## src/rtl/fp32_cutoff_filter.sv

```systemverilog
// Pair-stream cutoff filter: keeps pairs with r2 < cutoff^2 and buffers them in an output FIFO.
// Optional accept/reject statistics are built when CUTOFF_STATS_EN is defined.

module fp32_lessthan (
   input  logic [31:0] a,
   input  logic [31:0] b,
   output logic        lt
);
   logic a_nan;
   logic b_nan;
   logic both_zero;

   // IEEE-754 ordered less-than; NaN operands and +0/-0 pairs compare false
   always_comb begin
      a_nan     = (a[30:23] == 8'hFF) && (a[22:0] != 23'd0);
      b_nan     = (b[30:23] == 8'hFF) && (b[22:0] != 23'd0);
      both_zero = (a[30:0] == 31'd0) && (b[30:0] == 31'd0);
      lt        = 1'b0;
      if (a_nan || b_nan || both_zero) begin
         lt = 1'b0;
      end else if (a[31] != b[31]) begin
         lt = a[31];
      end else if (a[31]) begin
         lt = (a[30:0] > b[30:0]);
      end else begin
         lt = (a[30:0] < b[30:0]);
      end
   end
endmodule

module fp32_cutoff_filter #(
   parameter int ID_W  = 32,
   parameter int DEPTH = 16
) (
   input  logic                       clk,
   input  logic                       rst,
   input  logic                       cfg_we,
   input  logic [31:0]                cfg_cutoff_sq,
   input  logic                       in_valid,
   output logic                       in_ready,
   input  logic [31:0]                in_r2,
   input  logic [ID_W-1:0]            in_id,
   output logic                       out_valid,
   input  logic                       out_ready,
   output logic [31:0]                out_r2,
   output logic [ID_W-1:0]            out_id,
   output logic [$clog2(DEPTH+1)-1:0] fifo_count,
   output logic                       err_neg,
   output logic [31:0]                stat_accept,
   output logic [31:0]                stat_reject
);
   localparam int PW = $clog2(DEPTH);
   localparam int CW = $clog2(DEPTH+1);

   logic [31:0]     cutoff;
   logic            stage_valid;
   logic            stage_keep;
   logic [31:0]     stage_r2;
   logic [ID_W-1:0] stage_id;
   logic [31:0]     mem_r2 [DEPTH];
   logic [ID_W-1:0] mem_id [DEPTH];
   logic [PW-1:0]   wr_ptr;
   logic [PW-1:0]   rd_ptr;
   logic [CW-1:0]   count;
   logic [CW:0]     occupancy;
   logic            lt;
   logic            keep;
   logic            in_fire;
   logic            push;
   logic            pop;

   fp32_lessthan u_lt (
      .a  (in_r2),
      .b  (cutoff),
      .lt (lt)
   );

   // Handshakes and head view; the stage slot is reserved so a staged pair always has room
   always_comb begin
      occupancy  = {1'b0, count} + {{CW{1'b0}}, stage_valid};
      in_ready   = (occupancy < (CW+1)'(DEPTH));
      in_fire    = in_valid & in_ready;
      keep       = lt & ~in_r2[31] & (in_r2[30:23] != 8'hFF);
      push       = stage_valid & stage_keep;
      out_valid  = (count != '0);
      pop        = out_valid & out_ready;
      out_r2     = out_valid ? mem_r2[rd_ptr] : 32'd0;
      out_id     = out_valid ? mem_id[rd_ptr] : '0;
      fifo_count = count;
   end

   // Cutoff register; a same-cycle handshake still sees the old value
   always_ff @(posedge clk) begin
      if (rst) begin
         cutoff <= 32'h0000_0000;
      end else if (cfg_we) begin
         cutoff <= cfg_cutoff_sq;
      end
   end

   // One-entry compare stage and sticky negative-r2 flag
   always_ff @(posedge clk) begin
      if (rst) begin
         stage_valid <= 1'b0;
         stage_keep  <= 1'b0;
         stage_r2    <= 32'd0;
         stage_id    <= '0;
         err_neg     <= 1'b0;
      end else begin
         stage_valid <= in_fire;
         if (in_fire) begin
            stage_keep <= keep;
            stage_r2   <= in_r2;
            stage_id   <= in_id;
            if (in_r2[31]) begin
               err_neg <= 1'b1;
            end
         end
      end
   end

   // FIFO storage
   always_ff @(posedge clk) begin
      if (push) begin
         mem_r2[wr_ptr] <= stage_r2;
         mem_id[wr_ptr] <= stage_id;
      end
   end

   // FIFO pointers and occupancy
   always_ff @(posedge clk) begin
      if (rst) begin
         wr_ptr <= '0;
         rd_ptr <= '0;
         count  <= '0;
      end else begin
         if (push) begin
            wr_ptr <= wr_ptr + 1'b1;
         end
         if (pop) begin
            rd_ptr <= rd_ptr + 1'b1;
         end
         case ({push, pop})
            2'b10:   count <= count + 1'b1;
            2'b01:   count <= count - 1'b1;
            default: count <= count;
         endcase
      end
   end

`ifdef CUTOFF_STATS_EN
   logic [31:0] acc_cnt;
   logic [31:0] rej_cnt;

   // Wrapping accept/reject counters
   always_ff @(posedge clk) begin
      if (rst) begin
         acc_cnt <= 32'd0;
         rej_cnt <= 32'd0;
      end else begin
         if (push) begin
            acc_cnt <= acc_cnt + 32'd1;
         end
         if (stage_valid && !stage_keep) begin
            rej_cnt <= rej_cnt + 32'd1;
         end
      end
   end

   assign stat_accept = acc_cnt;
   assign stat_reject = rej_cnt;
`else
   assign stat_accept = 32'd0;
   assign stat_reject = 32'd0;
`endif

endmodule

```

## config.mk

```make
export PLATFORM = ihp-sg13g2
export DESIGN_NAME = fp32_cutoff_filter
export DESIGN_NICKNAME = d
export VERILOG_FILES = /design/src/rtl/fp32_cutoff_filter.sv
export SDC_FILE = /design/constraint.sdc
export NUM_CORES = 1
export LEC_CHECK = 0
export BUFFER_PORTS_ARGS = -buffer_cell sg13g2_buf_2
export CAP_MARGIN = 15
export CORE_UTILIZATION = 25
export DETAILED_ROUTE_END_ITERATION = 8
export PLACE_DENSITY = 0.39
export SLEW_MARGIN = 10
export SYNTH_ARGS = -nofsm -noshare
export SYNTH_HDL_FRONTEND = slang
export SYNTH_SLANG_ARGS = --single-unit
export TNS_END_PERCENT = 5
```

## constraint.sdc

```tcl
create_clock -name clk -period 2.95 [get_ports clk]
set_input_delay 0.295 -clock clk [delete_from_list [all_inputs] [get_ports clk]]
set_output_delay 0.295 -clock clk [all_outputs]
set_load 0.02 [all_outputs]
```

==> out/metrics.csv, run 1 <==
metric,value,unit
gr-usage-metal4,0,%
rows,164,
die_h,659,um
required,2.65,ns
dieArea,434000,um2
postRouteWirelength,216000,um
synth_top_area_share,57.4,%
wl_metal3,104000,um
maxCapViolCount,0,
fanout_violations,1,
crit_chain,"buf_2, buf_1, mux4_1, and2_1, buf_2",
synthTopCellsByArea,"dfrbpq_1 (57%), mux2_1 (19%), mux4_1 (13%)",
coreArea,386000,um2
p_switching,7.22,mW
swShare,17.9,%
gr-usage-all-layers,6.36,%
syn_inst,3544,
num_vias,30288,
post_drt_wl_per_cell,41.1,um
syn_avg_cell_area,27.4,um2
synth.distinct_cells,36,
power.share.clock,38.2,%
cp_common_cell,buf_2,
initial_core_util,25.2,%
final_cell_mix,"tiehi (1140), dfrbpq_1 (1139), mux2_1 (1025)",
wl_metal4,471,um
grt_first_pass_wirelength,306000,um
crit_type,flip-flop to primary output,
leakage,17500,nW
metal2_usage,14.4,%
worstMarginPinSlew,0.672,ns
portBuffers,172,
clk_latency,0.44,ns
final_common_cell,tiehi,
multi_input_area,35900,um2
grt_setup_unrepaired,false,
cts-root-buf,buf_16,
path_delay_family,buffers and inverters,
combPwrFrac,8.4,%
cp-start-kind,flip-flop,
min_period_over_period,84.7,%
maxSlewHeadroom,73.2,%
synth_seq_cells,1140,
clockBufferDepth,4,
seq_area,55800,um2
remaining_drc_errors,0,
nWellTaps,0,
violations,max-fanout violations,
diodes,0,
busiest_layer,Metal2,
areaGrowthSynthToFinish,20.5,%
power_density,344,nW/um2
path_buf_inv,3,
final-max-slew-violation-count,0,
tns,0,ns
intPower,33.0,mW
drtAntennaViolNets,0,
vdd_drop_max,4.79,mV
endpoint_kind,primary output,
clk_pin_slew,0.03,ns
clock-sinks,1140,
netlist_area,97300,um2
grt_max_degree,17,
antenna_found_initial,3,
finalSetupViolations,0,
die_x,659,um
timing.fmax,400,MHz
hold_path.class,input pin to flip-flop,
status,finished with violations,
final.min_clock_period,2.50,ns
cp.arrival,2.20,ns
p_total,40.3,mW
final_nets,5349,
gr-usage-metal3,11.3,%
drt-metal2-wl,111000,um
htreeDepth,5,
cts_buffers,192,
grt_overflow,0,
via_per_inst,5.76,
fillers,24482,
cts_setup_buffers,0,
pwr-share-seq,53.4,%
cts_tree,built,
drive_above_1_share,9.81,%
finalHoldViolCount,0,
yosysWarnings,1,
ios,237,
grt_pass1_vias,34557,
crit_fanout,8,
gp_congestion,0.477,
cp_slowest_cell,dfrbpq_1,
max_stage_delay,0.52,ns
finalClockSkew,0.0107,ns
synth_area_leader_cell,dfrbpq_1,
dp_hpwl,160000,um
first_pass_iters,4,
seq_area_frac_synth,57.4,%
drt-initial-drc-count,971,
## power groups by stage
stage / registers [mW] / logic, mW / clock network [mW]
final: 21.5 / 3.36 / 15.4
after global routing: 21.5 / 3.77 / 16.3
after CTS: 21.5 / 3.51 / 15.6
after detailed placement: 21.7 / 3.42 / 0
after global placement: 21.7 / 3.42 / 0
after floorplan: 21.5 / 2.35 / 0
## what timing repair did
item,CTS,global route
hold buffers,95,0
endpoints found under the hold margin,91,0
resized for setup,0,3
setup endpoints to repair,0,9
## sequential cells by signal (all words and copies together), names as in the netlist, 4 cells and up, named ones only
name / cells
cutoff: 32
fifo_count: 5
mem_id: 512
mem_r2: 512
rd_ptr: 4
stage_id: 32
stage_r2: 32
wr_ptr: 4
## final cells by class
cell class | count | area share [%]
Clock inverter | 1 | 0.00929
Timing Repair Buffer | 778 | 6.15
Multi-Input combinational cell | 1914 | 30.7
Inverter | 18 | 0.0836
Tie cell | 1204 | 7.45
Sequential cell | 1140 | 47.6
Clock buffer | 207 | 8.01
## worst register-to-register path, stage by stage (launching register included)
cell and delay (ns):
dfrbpq_1 0.33, and2_1 0.27, nand3_1 0.37, nor2_2 0.12, buf_1 0.39, buf_1 0.41
mux2_1 0.24
## synth_stat cells
| cell | instances |
|---|---|
| dfrbpq_1 | 1140 |
| mux2_1 | 1025 |
| mux4_1 | 320 |
| buf_1 | 245 |
| nand2_1 | 167 |
| a21oi_1 | 107 |
| buf_4 | 80 |
| buf_2 | 75 |
| and2_1 | 66 |
| buf_8 | 65 |
| nand2b_1 | 62 |
| nor2_1 | 23 |
| inv_1 | 18 |
| nor4_1 | 18 |
| o21ai_1 | 18 |
| nor2b_1 | 17 |
| xnor2_1 | 15 |
| nor2_2 | 11 |
| nand4_1 | 10 |
| nand3_1 | 9 |
| xor2_1 | 9 |
| nor3_1 | 8 |
| buf_16 | 5 |
| a221oi_1 | 4 |
| a22oi_1 | 4 |
| nand2_2 | 4 |
| nor3_2 | 4 |
| or2_1 | 4 |
| and4_1 | 3 |
| nor4_2 | 2 |
| a21oi_2 | 1 |
| nand3b_1 | 1 |
| or3_1 | 1 |
| or4_1 | 1 |
| tiehi | 1 |
| tielo | 1 |
## metrics by stage
step	cell area (um2)	hold slack (ns)	util, %	instances	setup WS, ns
2_1_floorplan	106000	0.284	-	4746	1.55
3_3_place_gp	106000	0.295	27.5	4959	0.604
3_5_place_dp	106000	0.300	27.5	4959	0.598
4_1_cts	117000	0.00197	30.4	5262	0.00590
5_1_grt	117000	0.00434	30.4	5262	0.0621
6_report	117000	0.147	30.4	5262	0.452
## worst paths after layout
check | startpoint | end | slack, ns | cells past startpoint
max | flip-flop | out_r2[12] | 0.45 | 5
min | in_r2[13] | stage_r2[13] | 0.15 | 3
min reg2reg | cutoff[31] | cutoff[31] | 0.30 | 2
max reg2reg | stage_keep | mem_id[11][7] | 0.69 | 6
## routing by layer
metal	share of wire, %	up-vias
Metal1	-	16215
Metal2	52	13970
Metal3	48	96
Metal4	0.22	7
Metal5	0.016	-
## cells by family after synthesis
| kind of cell | synth area share (%) |
|---|---|
| AO/OA/AOI/OAI | 1.29 |
| XOR/XNOR | 0.358 |
| buffers and inverters | 5.63 |
| flip-flops | 57.4 |
| multiplexers | 31.7 |
| other | 0.0149 |
| AND/OR/NAND/NOR | 3.64 |
No activity file was read; power rests on OpenSTA's default activity.
==> inputs of run 2 (changes only) <==
PLACE_DENSITY = 0.4   (was 0.39)
clock period = 2.1 ns   (was 2.95 ns; I/O delays follow)
==> run 2 against run 1 <==
  * Worst hold slack worse by 0.012 ns
  * Largest power group unchanged
  * Register-to-register slack worse by 0.49 ns
  * Combinational power increased by 51%
  * Highest routed layer unchanged
  * Critical path depth grew 2
  * Global-route usage is essentially flat
  * The run still ends with max-fanout violations unresolved
  * Final area up 2.3%
==> out/metrics.csv, run 2 (synthesized netlist as in run 1, its figures left out) <==
metric,value,unit,change
status,finished with violations,,
violations,max-fanout violations,,
ios,237,,unchanged
cp-start-kind,flip-flop,,
dieArea,434000,um2,unchanged
num_vias,30522,,+0.77%
postRouteWirelength,215000,um,-0.48%
clk_latency,0.44,ns,about the same
maxSlewHeadroom,84.0,%,+11 points
nWellTaps,0,,unchanged
dp_hpwl,158000,um,-1.3%
drt-initial-drc-count,966,,-0.51%
stdcell_area,120000,um2,+2.3%
grt_setup_unrepaired,true,,
vdd_drop_max,11.9,mV,+150%
reg_top3,"mem_id x512, mem_r2 x512",,
clockBufferDepth,4,,unchanged
final-max-slew-violation-count,0,,unchanged
areaGrowthSynthToFinish,23.3,%,
gr-usage-all-layers,6.35,%,-0.0097 points
placedCellCount,4979,,+0.40%
post_drt_wl_per_cell,40.5,um,-1.3%
fanout_violations,1,,unchanged
min_period_over_period,93.4,%,
cts_buffers,192,,unchanged
cp.arrival,1.75,ns,-0.45 ns
dpl-instance-area,107000,um2,+1.1%
final_nets,5394,,+0.84%
path_buf_inv,4,,+1
crit_fanout,8,,unchanged
path_delay_family,multiplexers,,
via_per_inst,5.75,,-0.10%
portBuffers,172,,unchanged
finalHoldViolCount,0,,unchanged
fillers,24344,,-0.56%
die_h,659,um,unchanged
coreArea,386000,um2,unchanged
gp_congestion,0.468,,-1.7%
remaining_drc_errors,0,,unchanged
clock-sinks,1140,,unchanged
finalClockSkew,0.0128,ns,+0.00204 ns
grt_max_degree,17,,unchanged
initial_core_util,25.2,%,unchanged
cp_slowest_cell,mux4_1,,
required,1.89,ns,-0.76 ns
max_stage_delay,0.29,ns,-0.23 ns
crit_type,flip-flop to primary output,,
cp_common_cell,buf_8,,
clk_pin_slew,0.02,ns,about the same
drtAntennaViolNets,0,,unchanged
first_pass_iters,4,,unchanged
p_total,56.9,mW,+41%
tns,0,ns,unchanged
power_density,474,nW/um2,+38%
finalSetupViolations,0,,unchanged
maxCapViolCount,0,,unchanged
post-route-util,31.1,%,+0.70 points
hold_path.class,input pin to flip-flop,,
grt_first_pass_wirelength,306000,um,about the same
rows,164,,unchanged
final_cell_count_no_fill,5308,,+0.87%
drive_above_1_share,12.8,%,+3.0 points
final_cell_mix,"tiehi (1140), dfrbpq_1 (1138), mux2_1 (1025)",,
grt_overflow,0,,unchanged
htreeDepth,5,,unchanged
final.min_clock_period,1.96,ns,
cts-root-buf,buf_16,,
antenna_found_initial,12,,+9
endpoint_kind,primary output,,
timing.fmax,510,MHz,
die_x,659,um,unchanged
crit_chain,"buf_8, buf_8, buf_8, mux4_1, mux4_1, and2_1, buf_2",,
worstMarginPinSlew,0.401,ns,-0.271 ns
cts_tree,built,,
final_common_cell,tiehi,,
grt_pass1_vias,34854,,+0.86%
leakage,17500,nW,-0.48%
[run 2: per-stage QoR]
| step | hold WS, ns | setup slack, ns |
|---|---|---|
| floorplan | 0.284 | 0.781 |
| global placement | 0.284 | 0.177 |
| detailed placement | 0.286 | 0.0211 |
| CTS | 0.0105 | -0.151 |
| global route | 0.0113 | -0.201 |
| finish | 0.136 | 0.139 |
[run 2: final timing paths]
kind | from | endpoint | slack [ns] | cells after the start
max | flip-flop | out_r2[2] | 0.14 | 7
min | in_id[0] | stage_id[0] | 0.14 | 3
max reg2reg | stage_keep | mem_id[0][24] | 0.20 | 7
min reg2reg | err_neg | err_neg | 0.29 | 2
[run 2: repair_timing]
action / CTS / global route
hold buffers: 106 / 1
gates resized for setup: 92 / 77
endpoints found under the setup margin: 64 / 64
pin swaps: 3 / 6
endpoints found under the hold margin: 98 / 1
setup buffers: 7 / 7
[run 2: area by class of cell]
cell class                      count  area (um2)  share of cell area (%)
Multi-Input combinational cell   1914       35900                    30.0
Clock inverter                      1        10.9                 0.00908
Tie cell                         1204        8740                    7.28
Sequential cell                  1140       55900                    46.6
Clock buffer                      207        9390                    7.83
Timing Repair Buffer              823        9920                    8.27
Antenna cell                        1        5.44                 0.00454
Inverter                           18        98.0                  0.0817
[run 2: worst min-delay path, cell delays in order]
cell and delay [ns]:
buf_2 0.06, nand2_1 0.16, a21oi_1 0.10
[run 2: power breakdown]
part	internal [mW]	total (mW)	switching, mW
clock network	14.3	21.6	7.27
registers	29.9	30.2	0.246
logic	2.44	5.06	2.63
total	46.7	56.9	10.1
[run 2: metal layers]
layer   wire length [um]  track usage [%]
Metal2            111000             14.5
Metal4              2050                0
Metal3            102000             11.1
Metal5                85                0
==> inputs of run 3 (changes only) <==
PLACE_DENSITY = default   (was 0.4)
==> run 3 against run 2 <==
  * The run still ends with max-fanout violations unresolved
  * Count of clock-buffer cells in the layout up 1
  * Fmax up 0.90%
  * Global-route usage down 0.48 points
  * Critical endpoint is now out_r2[21]
  * Non-clock buffer count down 18
  * Final area down 0.66%
  * Routed wire length down 6.4%
  * Sequential share of layout area up 0.31 points
  * Worst hold slack better by 0.047 ns
==> out/metrics.csv, run 3 (synthesized netlist as in run 1, its figures left out) <==
metric,value,unit,change
clock-sinks,1140,,unchanged
cp-endpoint,out_r2[21],,
hold_path.class,input pin to flip-flop,,
cp_slowest_cell,dfrbpq_2,,
num_vias,31517,,+3.3%
ios,237,,unchanged
first_pass_iters,5,,+1
drt-initial-drc-count,1549,,+60%
drive_above_1_share,12.4,%,-0.45 points
remaining_drc_errors,0,,unchanged
worstMarginPinSlew,0.411,ns,+0.0108 ns
dp_hpwl,150000,um,-5.4%
finalHoldViolCount,0,,unchanged
cp-start-kind,flip-flop,,
gp_congestion,0.471,,+0.51%
dpl-instance-area,107000,um2,-0.67%
r2r_start,stage_keep,,
drtAntennaViolNets,0,,unchanged
r2r_cells,6,,-1
min_period_over_period,92.5,%,-0.84 points
final_common_cell,tiehi,,
reg2reg_slack,0.19,ns,about the same
max_stage_delay,0.23,ns,-0.06 ns
gr-usage-all-layers,5.87,%,-0.48 points
dieArea,434000,um2,unchanged
grt_overflow,0,,unchanged
cts_buffers,192,,unchanged
crit_type,flip-flop to primary output,,
cts_tree,built,,
final_cell_mix,"tiehi (1140), dfrbpq_1 (1137), mux2_1 (1025)",,
required,1.89,ns,about the same
crit_chain,"buf_8, buf_1, buf_8, buf_2, mux4_1, mux4_1, and2_2, buf_2",,
nWellTaps,0,,unchanged
clk_pin_slew,0.02,ns,about the same
grt_first_pass_wirelength,290000,um,-5.0%
maxSlewHeadroom,83.6,%,-0.43 points
seq_area,55900,um2,about the same
violations,max-fanout violations,,
diodes,0,,-1
postRouteWirelength,201000,um,-6.4%
status,finished with violations,,
final.min_clock_period,1.94,ns,-0.0176 ns
clk_latency,0.45,ns,about the same
reg_top3,"mem_id x512, mem_r2 x512",,
grt_setup_unrepaired,true,,
final_nets,5376,,-0.33%
clockBufferDepth,4,,unchanged
htreeDepth,5,,unchanged
final_cell_count_no_fill,5290,,-0.34%
portBuffers,172,,unchanged
maxCapViolCount,0,,unchanged
grt_max_degree,17,,unchanged
rows,164,,unchanged
cp.arrival,1.73,ns,-0.02 ns
path_buf_inv,5,,+1
p_total,56.5,mW,-0.64%
stdcell_area,119000,um2,-0.66%
vdd_drop_max,6.97,mV,-42%
fanout_violations,1,,unchanged
tns,0,ns,unchanged
cp_num_cells,8,,+1
antenna_found_initial,4,,-8
leakage,17500,nW,+0.40%
die_h,659,um,unchanged
power_density,474,nW/um2,about the same
finalSetupViolations,0,,unchanged
die_x,659,um,unchanged
post-route-util,30.9,%,-0.21 points
timing.rr.end,mem_r2[3][21],,
finalClockSkew,0.0386,ns,+0.0258 ns
coreArea,386000,um2,unchanged
multi_input_area,36000,um2,about the same
endpoint_kind,primary output,,
via_per_inst,5.96,,+3.6%
crit_fanout,7,,-1
placedCellCount,4956,,-0.46%
areaGrowthSynthToFinish,22.5,%,
initial_core_util,25.2,%,unchanged
grt_pass1_vias,34396,,-1.3%
timing.fmax,515,MHz,+0.90%
path_delay_family,buffers and inverters,,
fillers,24120,,-0.92%
cts-root-buf,buf_16,,
post_drt_wl_per_cell,38.1,um,-6.0%
final-max-slew-violation-count,0,,unchanged
run 3: cell types whose count changed in the layout (fill, tap and decap cells not counted), sizes merged:
cell / before / now
buf: 923 / 898
dlygate4sd3: 107 / 115
antennanp: 1 / 0
run 3: worst min path at each step:
stage | start | end | cells after the start
floorplan | cutoff[31] | cutoff[31] | 2
global placement | stage_id[28] | stage_id[28] | 2
detailed placement | stage_id[28] | stage_id[28] | 2
CTS | cfg_we | cutoff[0] | 4
global route | in_valid | stage_r2[19] | 4
finish | in_valid | stage_r2[19] | 4
run 3: worst register-to-register path: stages (launching register included):
cell      delay, ns
dfrbpq_1       0.31
and2_1         0.26
nand3_1        0.35
nor3_2         0.18
buf_2          0.25
buf_2          0.22
mux2_1         0.20
run 3: final cells by class:
type | count | share of cell area [%]
inverters | 18 | 0.0822
repair buffers | 805 | 7.63
flip-flops and latches | 1140 | 46.9
clock buffers | 208 | 7.90
tie cells | 1204 | 7.33
clock inverters | 1 | 0.00457
multi-input cells | 1914 | 30.2
run 3: what timing repair did:
item / in CTS / in global routing
pin swaps: 3 / 4
gates resized for setup: 109 / 43
setup endpoints to repair: 64 / 53
setup buffers: 0 / 10
hold endpoints to repair: 98 / 0
hold buffers: 115 / 0
run 3: routing by layer:
metal	vias to the layer above	share of wire, %	wire length, um	GRT usage [%]
Metal2	14848	55	110000	14.5
Metal1	16275	-	-	-
Metal5	-	0.022	45	0
Metal3	381	43	87300	9.27
Metal4	13	1.9	3830	0.138
run 3: power by group:
part	total [mW]	internal [mW]	switching [mW]
clock network	21.4	14.4	6.97
logic	4.92	2.32	2.60
registers	30.2	29.9	0.287
run 3: through the flow:
| stage | worst slack, ns | hold slack (ns) |
|---|---|---|
| 2_1_floorplan | 0.781 | 0.284 |
| 3_3_place_gp | 0.214 | 0.298 |
| 3_5_place_dp | 0.182 | 0.303 |
| 4_1_cts | -0.0523 | 0.0312 |
| 5_1_grt | -0.0583 | 0.0693 |
| 6_report | 0.157 | 0.182 |
